$ cat src/rtl/dff_arb_pkg.sv
// rtl/dff_arb_pkg.sv - shared types and default sizes for the dff write arbiter
package dff_arb_pkg;

    localparam int DEF_N_REQ    = 4;
    localparam int DEF_WIDTH    = 8;
    localparam int DEF_MAX_LOCK = 8;
    localparam int OWNER_W      = $clog2(DEF_N_REQ);

    typedef enum logic [1:0] {
        IDLE   = 2'd0,
        GRANT  = 2'd1,
        LOCKED = 2'd2
    } arb_state_e;

endpackage

$ cat src/rtl/rr_pick.sv
// rtl/rr_pick.sv - combinational round-robin picker starting the scan at ptr
module rr_pick #(
    parameter int N_REQ = 4,
    parameter int IDX_W = $clog2(N_REQ)
) (
    input  logic [N_REQ-1:0] req,
    input  logic [IDX_W-1:0] ptr,
    output logic             valid,
    output logic [IDX_W-1:0] idx,
    output logic [N_REQ-1:0] onehot
);

    logic [IDX_W:0]   sum;
    logic [IDX_W-1:0] cand;

    // Scan from the farthest offset down so the nearest set bit after ptr wins.
    always_comb begin
        valid  = |req;
        idx    = '0;
        sum    = '0;
        cand   = '0;
        onehot = '0;
        for (int i = N_REQ - 1; i >= 0; i--) begin
            sum = {1'b0, ptr} + (IDX_W + 1)'(i);
            if (sum >= (IDX_W + 1)'(N_REQ)) begin
                sum = sum - (IDX_W + 1)'(N_REQ);
            end
            cand = sum[IDX_W-1:0];
            if (req[cand]) begin
                idx = cand;
            end
        end
        onehot[idx] = valid;
    end

endmodule

$ cat src/rtl/dff_arbiter.sv
// rtl/dff_arbiter.sv - round-robin write arbiter for a shared dff; DFF_ARB_LOCK_EN adds locked bursts
module dff_arbiter
    import dff_arb_pkg::*;
#(
    parameter int N_REQ    = DEF_N_REQ,
    parameter int WIDTH    = DEF_WIDTH,
    parameter int MAX_LOCK = DEF_MAX_LOCK
) (
    input  logic                     clk,
    input  logic                     rst,
    input  logic [N_REQ-1:0]         req,
    input  logic [N_REQ-1:0]         lock,
    input  logic [N_REQ*WIDTH-1:0]   data,
    output logic [N_REQ-1:0]         gnt,
    output logic                     dff_en,
    output logic [WIDTH-1:0]         dff_d,
    output logic [$clog2(N_REQ)-1:0] owner,
    output logic                     busy
);

    localparam int IDX_W = $clog2(N_REQ);

    arb_state_e       state;
    logic [IDX_W-1:0] ptr;
    logic             win_valid;
    logic [IDX_W-1:0] win_idx;
    logic [N_REQ-1:0] win_oh;
    logic [WIDTH-1:0] data_arr [N_REQ];

    for (genvar g = 0; g < N_REQ; g++) begin : g_unpack
        assign data_arr[g] = data[g*WIDTH +: WIDTH];
    end

    rr_pick #(
        .N_REQ (N_REQ),
        .IDX_W (IDX_W)
    ) u_pick (
        .req    (req),
        .ptr    (ptr),
        .valid  (win_valid),
        .idx    (win_idx),
        .onehot (win_oh)
    );

`ifdef DFF_ARB_LOCK_EN
    localparam int CNT_W = $clog2(MAX_LOCK);
    logic [CNT_W-1:0] lock_cnt;
`else
    logic unused_lock;
    assign unused_lock = ^lock ^ (MAX_LOCK > 0);
`endif

    assign busy = (state != IDLE);

    always_ff @(posedge clk) begin
        if (rst) begin
            state  <= IDLE;
            ptr    <= '0;
            gnt    <= '0;
            dff_en <= 1'b0;
            dff_d  <= '0;
            owner  <= '0;
`ifdef DFF_ARB_LOCK_EN
            lock_cnt <= '0;
`endif
        end else begin
            case (state)
                IDLE: begin
                    if (win_valid) begin
                        gnt    <= win_oh;
                        dff_en <= 1'b1;
                        dff_d  <= data_arr[win_idx];
                        owner  <= win_idx;
                        ptr    <= (win_idx == IDX_W'(N_REQ - 1)) ? '0 : win_idx + 1'b1;
                        state  <= GRANT;
                    end
                end
                GRANT: begin
`ifdef DFF_ARB_LOCK_EN
                    if (lock[owner]) begin
                        dff_d    <= data_arr[owner];
                        lock_cnt <= CNT_W'(1);
                        state    <= LOCKED;
                    end else begin
                        gnt    <= '0;
                        dff_en <= 1'b0;
                        state  <= IDLE;
                    end
`else
                    gnt    <= '0;
                    dff_en <= 1'b0;
                    state  <= IDLE;
`endif
                end
`ifdef DFF_ARB_LOCK_EN
                LOCKED: begin
                    // dff_d is left alone on exit so it never moves while dff_en is low.
                    if (!lock[owner] || lock_cnt == CNT_W'(MAX_LOCK - 1)) begin
                        gnt    <= '0;
                        dff_en <= 1'b0;
                        state  <= IDLE;
                    end else begin
                        dff_d    <= data_arr[owner];
                        lock_cnt <= lock_cnt + 1'b1;
                    end
                end
`endif
                default: begin
                    gnt    <= '0;
                    dff_en <= 1'b0;
                    state  <= IDLE;
                end
            endcase
        end
    end

endmodule

$ cat config.mk
export PLATFORM = ihp-sg13g2
export DESIGN_NAME = dff_arbiter
export DESIGN_NICKNAME = d
export VERILOG_FILES = /design/src/rtl/dff_arb_pkg.sv /design/src/rtl/rr_pick.sv /design/src/rtl/dff_arbiter.sv
export SDC_FILE = /design/constraint.sdc
export NUM_CORES = 1
export LEC_CHECK = 0
export BUFFER_PORTS_ARGS = -buffer_cell sg13g2_buf_2
export CORE_MARGIN = 25
export CORE_UTILIZATION = 25
export DETAILED_ROUTE_END_ITERATION = 16
export PLACE_DENSITY = 0.58
export SYNTH_ARGS = -nofsm -noshare
export SYNTH_HDL_FRONTEND = slang
export SYNTH_SLANG_ARGS = --single-unit
$ cat constraint.sdc
create_clock -name clk -period 2.45 [get_ports clk]
set_input_delay 0 -clock clk [delete_from_list [all_inputs] [get_ports clk]]
set_output_delay 0 -clock clk [all_outputs]
set_load 0.01 [all_outputs]
==> qor.csv, run 1 <==
metric;value;unit
critical-path cell list;nand2b_1 -> a21oi_2 -> buf_1 -> nor3_2 -> buf_1 -> o21ai_1 -> a221oi_1;
r2r startpoint;ptr[1];
port bufs;53;
grt total ovfl;0;
Ant. Diodes;0;
Die ar.;0.0191;mm²
vias in the first global route;1152;
Final Skew;4.14;ps
H-tree depth;2;
Clk Latency, worst-skew pair;190;ps
first-pass GRT wire length;8.03;mm
Post-DP HPWL;4.55;mm
Syn Inst Count;120;
layout cell share with drive strength beyond 1;34.3;%
Core ar.;0.00730;mm²
reg2reg setup slack;990;ps
# setup viols final;0;
wire per inst;27.7;µm
post-route ant nets;0;
DR pass1 iterations;4;
max-fanout violation count;0;
area leader, netlist;dfrbpq_1;
layout net count;239;
Worst path most repeated cell;buf_1;
final slew viol count;0;
Synth Flop Type;dfrbpq_1;
required time of the critical path;2500;ps
critical path's top delay family;buffers and inverters;
row cnt;22;
Final Non-Filler Cells;198;
Post-synth top cells;o21ai_1 (19), dfrbpq_1 (17), a22oi_1 (10);
Worst-Margin Slew;291;ps
Critical-path top delay cell;nor3_2;
Tcrit/Tclk final;59.5;%
largest net degree at the start of global routing;9;
cts bufs inserted;5;
DRT iter0 DRCs;33;
CTS max path bufs;2;
post-synth cell types;24;
CTS resizes;0;
Setup CP Type;flip-flop to flip-flop;
R2R depth;7;
post-synthesis cell area;0.00195;mm²
Initial Util;26.7;%
Synth Register Bits;17;
largest family of logic cells by synthesized area;compound AO/OA/AOI/OAI gates;
status;finished clean;
Worst Setup End Kind;flip-flop;
yosys warns;1;
Setup Total Neg Slack;0;ps
Yosys top cell area share;42.7;%
FF-to-FF End;dff_d[6];
max cap viols;0;
RSZ-0062 raised after global routing;false;
relative slew slack;88.4;%
sequential area share after synthesis;42.7;%
Fin. Hold Viols;0;
io pins;58;
TritonCTS clock tree;done;
gp weighted congestion;0.558;
post-synthesis simple-gate area fraction;23.9;%
Synth area leaders;dfrbpq_1 (43%), o21ai_1 (8.8%), a221oi_1 (6.7%);
Die H;138;µm
Detailed Route WL;5.48;mm
post-synthesis mux area share;0;%
Hold Path Class;input port to flip-flop;
Buf+Inv Stages, Crit Path;2;
Avg Inst Size Synth;16.3;µm²
TAP cells;0;
critical path depth;7;
die width;138;µm
initial antenna violation count;0;
CP startpoint;ptr[1];
XOR/XNOR share of the synthesized area;0.744;%
Pleak;0.303;µW
Synth-to-Final Area Change;32.8;%
CP Data Arrival Time;1510;ps
Max FO, Critical Path;7;
Power Dens Cells;293;mW/mm²
CP peak stage delay;240;ps
clock root cell;buf_4;
TritonCTS Sinks;17;
overall global routing resource usage;3.92;%
post-CTS setup buffer count;0;
fmax;686;MHz
Hold Buf Count CTS;1;
worst setup path endpoint;dff_d[6];
maximum VDD drop;0.00625;V
crit path time final;1460;ps
post-synthesis compound-gate area fraction;25.4;%
top-count cell post-synth;o21ai_1;
vias per inst;5.48;
Worst-path clk slew;40;ps
startpoint types;flip-flop;
Placed Cells;189;
Vias;1086;
DRC Markers;0;
[registers in the layout, summed over array words and instances, names as in the netlist]
register and flops:
dff_d 8, dff_en 1, gnt 4, owner 2, ptr 2
[metrics by stage]
step	utilization [%]	hold slack, ps	total power, µW	cell area (µm²)	setup slack [ps]
floorplan	-	52.7	551	2070	1450
global placement	34.1	153	615	2490	1010
detailed placement	34.1	150	614	2490	1030
CTS	35.5	38.9	765	2590	1010
global route	35.5	35.6	801	2590	890
finish	35.5	44.2	759	2590	991
[per-layer routing]
layer / wire length, µm / global-route usage (%) / vias up
Metal1: - / - / 601
Metal2: 2700 / 8.91 / 477
Metal3: 2740 / 6.95 / 8
Metal4: 37 / 0 / 0
Metal5: 0 / 0 / -
[worst min path at each step]
stage / cells past startpoint / slack (ps) / startpoint / endpoint
6_report: 3 / 40 / data[18] / dff_d[2]
5_1_grt: 3 / 40 / data[18] / dff_d[2]
4_1_cts: 3 / 40 / data[5] / dff_d[5]
3_5_place_dp: 2 / 150 / rst / owner[0]
3_3_place_gp: 2 / 150 / rst / owner[0]
2_1_floorplan: 1 / 50 / rst / owner[0]
[worst reg2reg max path: stages (launching register included)]
cell	delay (ps)
dfrbpq_1	230
nand2b_1	100
a21oi_2	110
buf_1	160
nor3_2	240
buf_1	240
o21ai_1	100
a221oi_1	150
[logic make-up (layout without fill, tap and decap cells)]
group | Yosys count | in the layout
other | 1 | 17
AO/OA/AOI/OAI | 46 | 46
XOR/XNOR | 1 | 1
buffers and inverters | 11 | 73
AND/OR/NAND/NOR | 44 | 44
flip-flops | 17 | 17
[where the power goes]
group	switching (µW)	total [µW]	internal, µW
sequential	13.7	432	418
combinational	99.6	178	78.4
clock	70.4	149	78.6
total	184	759	575
[layout make-up]
type | count | area, µm²
clock inverter | 3 | 16.3
multi-input combinational | 91 | 976
clock buffer | 5 | 72.6
tie | 17 | 123
fill | 498 | 4710
timing repair buffer | 62 | 555
sequential | 17 | 833
inverter | 3 | 16.3
[placed cells by master (no fill, tap or decap)]
master | Yosys | final
a21oi_1 | 6 | 6
nor2_2 | 4 | 4
a22oi_1 | 10 | 10
nor2b_1 | 2 | 2
buf_4 | 4 | 5
buf_1 | 2 | 8
or3_1 | 1 | 1
o21ai_1 | 19 | 19
nand2_1 | 6 | 6
a221oi_1 | 9 | 9
xnor2_1 | 1 | 1
nor2_1 | 5 | 5
buf_2 | 0 | 53
dfrbpq_1 | 17 | 17
or4_1 | 8 | 8
and2_1 | 8 | 8
nand2b_1 | 3 | 3
nor3_2 | 2 | 2
tiehi | 1 | 17
inv_1 | 3 | 6
or2_1 | 3 | 3
or3_2 | 1 | 1
dlygate4sd3_1 | 0 | 1
a21oi_2 | 2 | 2
nor4_2 | 1 | 1
No activity file was read; power rests on OpenSTA's default activity.
==> inputs of run 2 (changes only) <==
Settings changed: PLACE_DENSITY 0.58 to 0.6.
Clock period 2.45 ns to 1.2 ns, I/O delays scaled along.
==> run 2 against run 1 <==
  * Wire length down 0.15%
  * Die area unchanged
  * Sequential share of layout area down 1.4 points
  * Clock-buffer cell count unchanged
  * Non-clock buffer count up 7
  * Register-to-register slack worse by 880 ps
  * Sequential power up 100%
  * Worst setup slack worse by 880 ps
  * Combinational power up 130%
  * First-iteration DRC count down 30%
  * Largest cell class unchanged
  * Core utilization up 1.6 points
==> qor.csv, run 2 (same netlist as run 1, synthesis figures left out) <==
metric;value;unit;change
status;finished clean;;
Setup CP Type;flip-flop to flip-flop;;
commonest non-fill, non-tap cell in the layout;buf_2;;
post-route ant nets;0;;unchanged
layout cell share with drive strength beyond 1;37.6;%;+3.2 points
required time of the critical path;1250;ps;-1250 ps
Post-DP HPWL;4.60;mm;+1.0%
maximum VDD drop;0.00217;V;-65%
io pins;58;;unchanged
critical path's top delay family;compound AO/OA/AOI/OAI gates;;
grt total ovfl;0;;unchanged
Die ar.;0.0191;mm²;unchanged
Critical-path top delay cell;dfrbpq_1;;
port bufs;53;;unchanged
DRT iter0 DRCs;23;;-30%
Worst-path clk slew;40;ps;about the same
cts bufs inserted;5;;unchanged
Metal3 WL;2.85;mm;+4.1%
# setup viols final;0;;unchanged
critical-path cell list;nand2b_1 -> a21oi_2 -> or3_1 -> buf_1 -> a22oi_1 -> a221oi_1;;
Worst Setup End Kind;flip-flop;;
row cnt;22;;unchanged
gp weighted congestion;0.549;;-1.6%
largest net degree at the start of global routing;9;;unchanged
vias per inst;5.28;;-3.8%
Fin. Hold Viols;0;;unchanged
Int Pwr;1210;µW;+110%
power share of the sequential group;55.5;%;-1.4 points
fillcell total;503;;+1.0%
P_sw;374;µW;+100%
Clock Power Share;18.8;%;-0.9 points
CP Data Arrival Time;1140;ps;-370 ps
Pleak;0.296;µW;-2.2%
Biggest register;dff_d;;
Hold Path Class;input port to flip-flop;;
H-tree depth;2;;unchanged
Largest regs;dff_d: 8 flops, gnt: 4 flops;;
Ant. Diodes;0;;unchanged
Hold WS;40.2;ps;-4.08 ps
vias in the first global route;1181;;+2.5%
initial antenna violation count;0;;unchanged
Sw Ratio;23.6;%;-0.62 points
Die H;138;µm;unchanged
relative slew slack;85.8;%;-2.6 points
crit path time final;1090;ps;-370 ps
die width;138;µm;unchanged
CP peak stage delay;220;ps;-20 ps
Tcrit/Tclk final;90.7;%;+31 points
Vias;1082;;-0.37%
Max FO, Critical Path;6;;-1
Power Dens Cells;586;mW/mm²;+100%
wire per inst;26.7;µm;-3.6%
TritonCTS Sinks;17;;unchanged
DRC Markers;0;;unchanged
overall global routing resource usage;3.90;%;-0.021 points
Clk Latency, worst-skew pair;190;ps;about the same
max-fanout violation count;0;;unchanged
Register Area;833;µm²;unchanged
TritonCTS clock tree;done;;
first-pass GRT wire length;8.09;mm;+0.71%
CTS max path bufs;2;;unchanged
fmax;919;MHz;+34%
Buf+Inv Stages, Crit Path;1;;-1
max reg flops;8;;unchanged
TAP cells;0;;unchanged
max cap viols;0;;unchanged
Final Skew;1.81;ps;-2.33 ps
Final Non-Filler Cells;205;;+3.5%
Multi-input gate area;980;µm²;+0.37%
final slew viol count;0;;unchanged
logic gate share of total power;25.7;%;+2.2 points
Max Used Layer;Metal4;;
DR pass1 iterations;4;;unchanged
Metal2 WL;2.60;mm;-3.9%
clock root cell;buf_4;;
Placed Cells;192;;+1.6%
Detailed Route WL;5.47;mm;-0.15%
most frequent cells in the layout;buf_2 (56), o21ai_1 (19), dfrbpq_1 (17), tiehi (17), a22oi_1 (10);;
layout net count;246;;+2.9%
Synth-to-Final Area Change;38.7;%;
startpoint types;flip-flop;;
Core ar.;0.00730;mm²;unchanged
Initial Util;26.7;%;unchanged
Worst-Margin Slew;356;ps;+65.5 ps
WL Metal4;23;µm;-38%
-- run 2: cell count changes in the layout (fill, tap and decap cells not counted) --
| cell | previous run | this run |
|---|---|---|
| nand2_1 | 6 | 5 |
| nand2_2 | 0 | 1 |
| buf_4 | 5 | 8 |
| buf_2 | 53 | 56 |
| buf_1 | 8 | 7 |
| buf_8 | 0 | 2 |
-- run 2: timing repair --
| action | CTS | global route |
|---|---|---|
| endpoints found under the hold margin | 3 | 0 |
| hold buffers | 1 | 0 |
| setup buffers | 0 | 4 |
| setup endpoints to repair | 0 | 8 |
| resized for setup | 0 | 3 |
-- run 2: per-layer routing --
| metal | GRT usage, % | vias up |
|---|---|---|
| Metal4 | 0 | 0 |
| Metal3 | 7.35 | 6 |
| Metal2 | 8.30 | 457 |
| Metal5 | 0 | - |
| Metal1 | - | 619 |
-- run 2: worst paths after layout --
| check | start | to | slack [ps] | cells after the start |
|---|---|---|---|---|
| worst max-delay path | ptr[1] | dff_d[6] | 110 | 6 |
| worst max register to register | ptr[1] | dff_d[6] | 110 | 6 |
| worst min register to register | gnt[0] | gnt[0] | 290 | 2 |
| worst min-delay path | data[18] | dff_d[2] | 40 | 3 |
-- run 2: power by group through the flow --
| stage | registers (µW) | clock network, µW | logic (µW) |
|---|---|---|---|
| after floorplan | 896 | 0 | 230 |
| after global placement | 887 | 0 | 387 |
| after detailed placement | 890 | 0 | 388 |
| after CTS | 881 | 307 | 391 |
| after global routing | 887 | 336 | 452 |
| final | 881 | 298 | 408 |
-- run 2: per-stage QoR --
step / total power, µW / util [%] / setup slack (ps) / setup TNS (ps) / instance area (µm²)
2_1_floorplan: 1130 / - / 198 / 0 / 2070
3_5_place_dp: 1280 / 34.8 / 40.7 / 0 / 2550
5_1_grt: 1680 / 37.1 / -5.94 / -5.94 / 2710
6_report: 1590 / 37.1 / 112 / 0 / 2710
3_3_place_gp: 1270 / 34.8 / 55.2 / 0 / 2550
4_1_cts: 1580 / 36.3 / 36.1 / 0 / 2650
-- run 2: area by class of cell --
class	count	share of cell area (%)
clock inverter	3	0.603
sequential	17	30.8
multi-input combinational	91	36.2
clock buffer	5	2.68
tie	17	4.56
inverter	3	0.603
timing repair buffer	69	24.6
-- run 2: worst register-to-register path, delay by kind of cell, from the launching register on --
family          cells  stage delay, ps
compound gates      3             380
simple gates        2             270
flops               1             220
buf+inv             1              90
==> inputs of run 3 (changes only) <==
Settings changed: PLACE_DENSITY 0.6 to 0.59, SYNTH_HIERARCHICAL set to 1, TNS_END_PERCENT set to 5.
==> run 3 against run 2 <==
  * Global-route usage down 0.50 points
  * Power is essentially flat
  * Worst setup slack worse by 51 ps
  * Wire length fell by 9.6%
  * Fmax decreased by 4.5%
  * Flip-flop and latch count unchanged
  * Register-to-register slack worse by 50 ps
  * Hold slack gained 84 ps
  * Clock power is 2% higher
  * Critical endpoint is now dff_d[0]
  * Largest cell class unchanged
==> qor.csv, run 3 <==
metric;value;unit;change
Synth area leaders;dfrbpq_1 (40%), mux4_1 (15%), a21oi_1 (8.7%);;
wire per inst;24.8;µm;-6.9%
CP Data Arrival Time;1210;ps;+70 ps
Hold Path Depth;5;;+2
startpoint types;flip-flop;;
RSZ-0062 raised after global routing;true;;
required time of the critical path;1270;ps;+20 ps
Setup Total Neg Slack;0;ps;unchanged
Syn Inst Count;117;;-2.5%
commonest non-fill, non-tap cell in the layout;buf_2;;
post-synthesis simple-gate area fraction;18.7;%;-5.2 points
Clk Latency, worst-skew pair;190;ps;about the same
Worst-path clk slew;40;ps;about the same
WL Metal4;24;µm;+4.3%
Setup CP Type;flip-flop to flip-flop;;
Synth-to-Final Area Change;32.8;%;
Detailed Route WL;4.94;mm;-9.6%
io pins;58;;unchanged
initial antenna violation count;0;;unchanged
clock root cell;buf_4;;
Vias;995;;-8.0%
max reg flops;8;;unchanged
pre-CTS setup slack;1.80;ps;-38.9 ps
largest net degree at the start of global routing;9;;unchanged
area leader, netlist;dfrbpq_1;;
post-synthesis compound-gate area fraction;14.6;%;-11 points
Synth Register Bits;17;;unchanged
FF-to-FF End;dff_d[0];;
Largest regs;dff_d: 8 flops, gnt: 4 flops;;
DRT iter0 DRCs;35;;+52%
yosys warns;4;;+3
Hold Path Class;input port to flip-flop;;
Hold Path End;gnt[2];;
fmax;878;MHz;-4.5%
post-CTS setup buffer count;0;;unchanged
r2r startpoint;ptr[1];;
post-route ant nets;0;;unchanged
CP startpoint;ptr[1];;
Core ar.;0.00789;mm²;+8.0%
final slew viol count;0;;unchanged
die width;141;µm;+2.1%
max-fanout violation count;0;;unchanged
status;finished clean;;
Die ar.;0.0199;mm²;+4.2%
Metal3 WL;2.23;mm;-22%
Die H;141;µm;+2.1%
# setup viols final;0;;unchanged
XOR/XNOR share of the synthesized area;0.697;%;-0.046 points
grt total ovfl;0;;unchanged
gp weighted congestion;0.525;;-4.3%
Max FO, Critical Path;6;;unchanged
Metal2 WL;2.69;mm;+3.7%
vias in the first global route;1084;;-8.2%
fin worst setup slack;60.6;ps;-51.0 ps
Biggest register;dff_d;;
max cap viols;0;;unchanged
DR pass1 iterations;4;;unchanged
TAP cells;0;;unchanged
Worst Setup End Kind;flip-flop;;
Yosys top cell area share;40.0;%;-2.6 points
Final Skew;4.17;ps;+2.36 ps
layout net count;240;;-2.4%
layout cell share with drive strength beyond 1;38.7;%;+1.1 points
sequential area share after synthesis;40.0;%;-2.6 points
CTS max path bufs;2;;unchanged
hold path startpoint;req[2];;
most frequent cells in the layout;buf_2 (55), nand2_1 (20), a21oi_1 (19);;
Power Dens Cells;575;mW/mm²;-1.9%
DRC Markers;0;;unchanged
crit path time final;1140;ps;+51.0 ps
post-synthesis cell area;0.00208;mm²;+6.6%
Post-synth top cells;a21oi_1 (20), nand2_1 (20), dfrbpq_1 (17);;
Multi-input gate area;0.00102;mm²;+3.9%
TritonCTS clock tree;done;;
first-pass GRT wire length;7.11;mm;-12%
R2R depth;7;;+1
Tcrit/Tclk final;94.9;%;+4.2 points
post-synthesis mux area share;14.6;%;+15 points
overall global routing resource usage;3.40;%;-0.50 points
Initial Util;26.4;%;-0.34 points
port bufs;53;;unchanged
Fin. Hold Viols;0;;unchanged
Max Used Layer;Metal4;;
vias per inst;5.00;;-5.3%
maximum VDD drop;0.00861;V;+300%
Synth Flop Type;dfrbpq_1;;
Pleak;0.333;µW;+13%
fillcell total;533;;+6.0%
Post-DP HPWL;4.11;mm;-11%
largest family of logic cells by synthesized area;simple AND/OR/NAND/NOR gates;;
relative slew slack;92.5;%;+6.7 points
H-tree depth;2;;unchanged
Register Area;836;µm²;+0.44%
cts bufs inserted;5;;unchanged
reg2reg setup slack;60;ps;-50 ps
Worst-Margin Slew;188;ps;-169 ps
Avg Inst Size Synth;17.8;µm²;+9.3%
post-synth cell types;29;;+21%
row cnt;23;;+4.5%
Ant. Diodes;0;;unchanged
TritonCTS Sinks;17;;unchanged
## run 3: how the worst max path moves through the flow
stage / slack (ps) / endpoint
after floorplan: -2 / dff_d[0]
after global placement: 10 / dff_d[3]
after detailed placement: 2 / dff_d[2]
after CTS: 7 / dff_d[0]
after global routing: -6 / dff_d[1]
final: 60 / dff_d[0]
## run 3: area by class of cell
| type | count | share of cell area, % |
|---|---|---|
| Multi-Input combinational cell | 84 | 36.8 |
| Sequential cell | 17 | 30.3 |
| Timing Repair Buffer | 67 | 23.8 |
| Tie cell | 17 | 4.46 |
| Clock buffer | 5 | 2.63 |
| Inverter | 6 | 1.38 |
| Clock inverter | 3 | 0.591 |
## run 3: timing repair
action / in CTS / in global routing
resized for setup: 1 / 7
pin swaps: 0 / 3
hold buffers: 1 / 0
endpoints found under the setup margin: 3 / 9
endpoints found under the hold margin: 2 / 0
## run 3: kinds of logic (layout without fill, tap and decap cells)
group,count (synthesis),count (layout)
muxes,8,8
xor gates and xnor gates,1,1
AOI/OAI and AO/OA,30,30
other,1,17
buffers and inverters,15,81
DFF,17,17
and+or+nand+nor,45,45
## run 3: worst max-delay path: stages (launching register included)
cell and delay [ps]:
dfrbpq_2 220, a21o_1 120, a221oi_1 130, buf_2 130, buf_8 100, mux4_1 220
nand2_1 40, a21oi_1 50
## run 3: per-layer routing
metal,track usage [%],up-vias
Metal5,0,-
Metal4,0,0
Metal3,5.55,3
Metal2,8.36,421
Metal1,-,571
## run 3: power breakdown
group | total, µW | switching [µW] | internal, µW
logic | 417 | 172 | 245
clock network | 303 | 142 | 160
registers | 868 | 25.5 | 842
## run 3: per-stage QoR
step	total power (µW)	utilization [%]	hold WS [ps]	std cells	cell area, µm²
global placement	1270	33.2	140	190	2620
detailed placement	1280	33.2	142	190	2620
global route	1670	35.0	134	199	2760
finish	1590	35.0	124	199	2760
CTS	1590	34.6	115	199	2730
floorplan	1170	-	159	133	2200
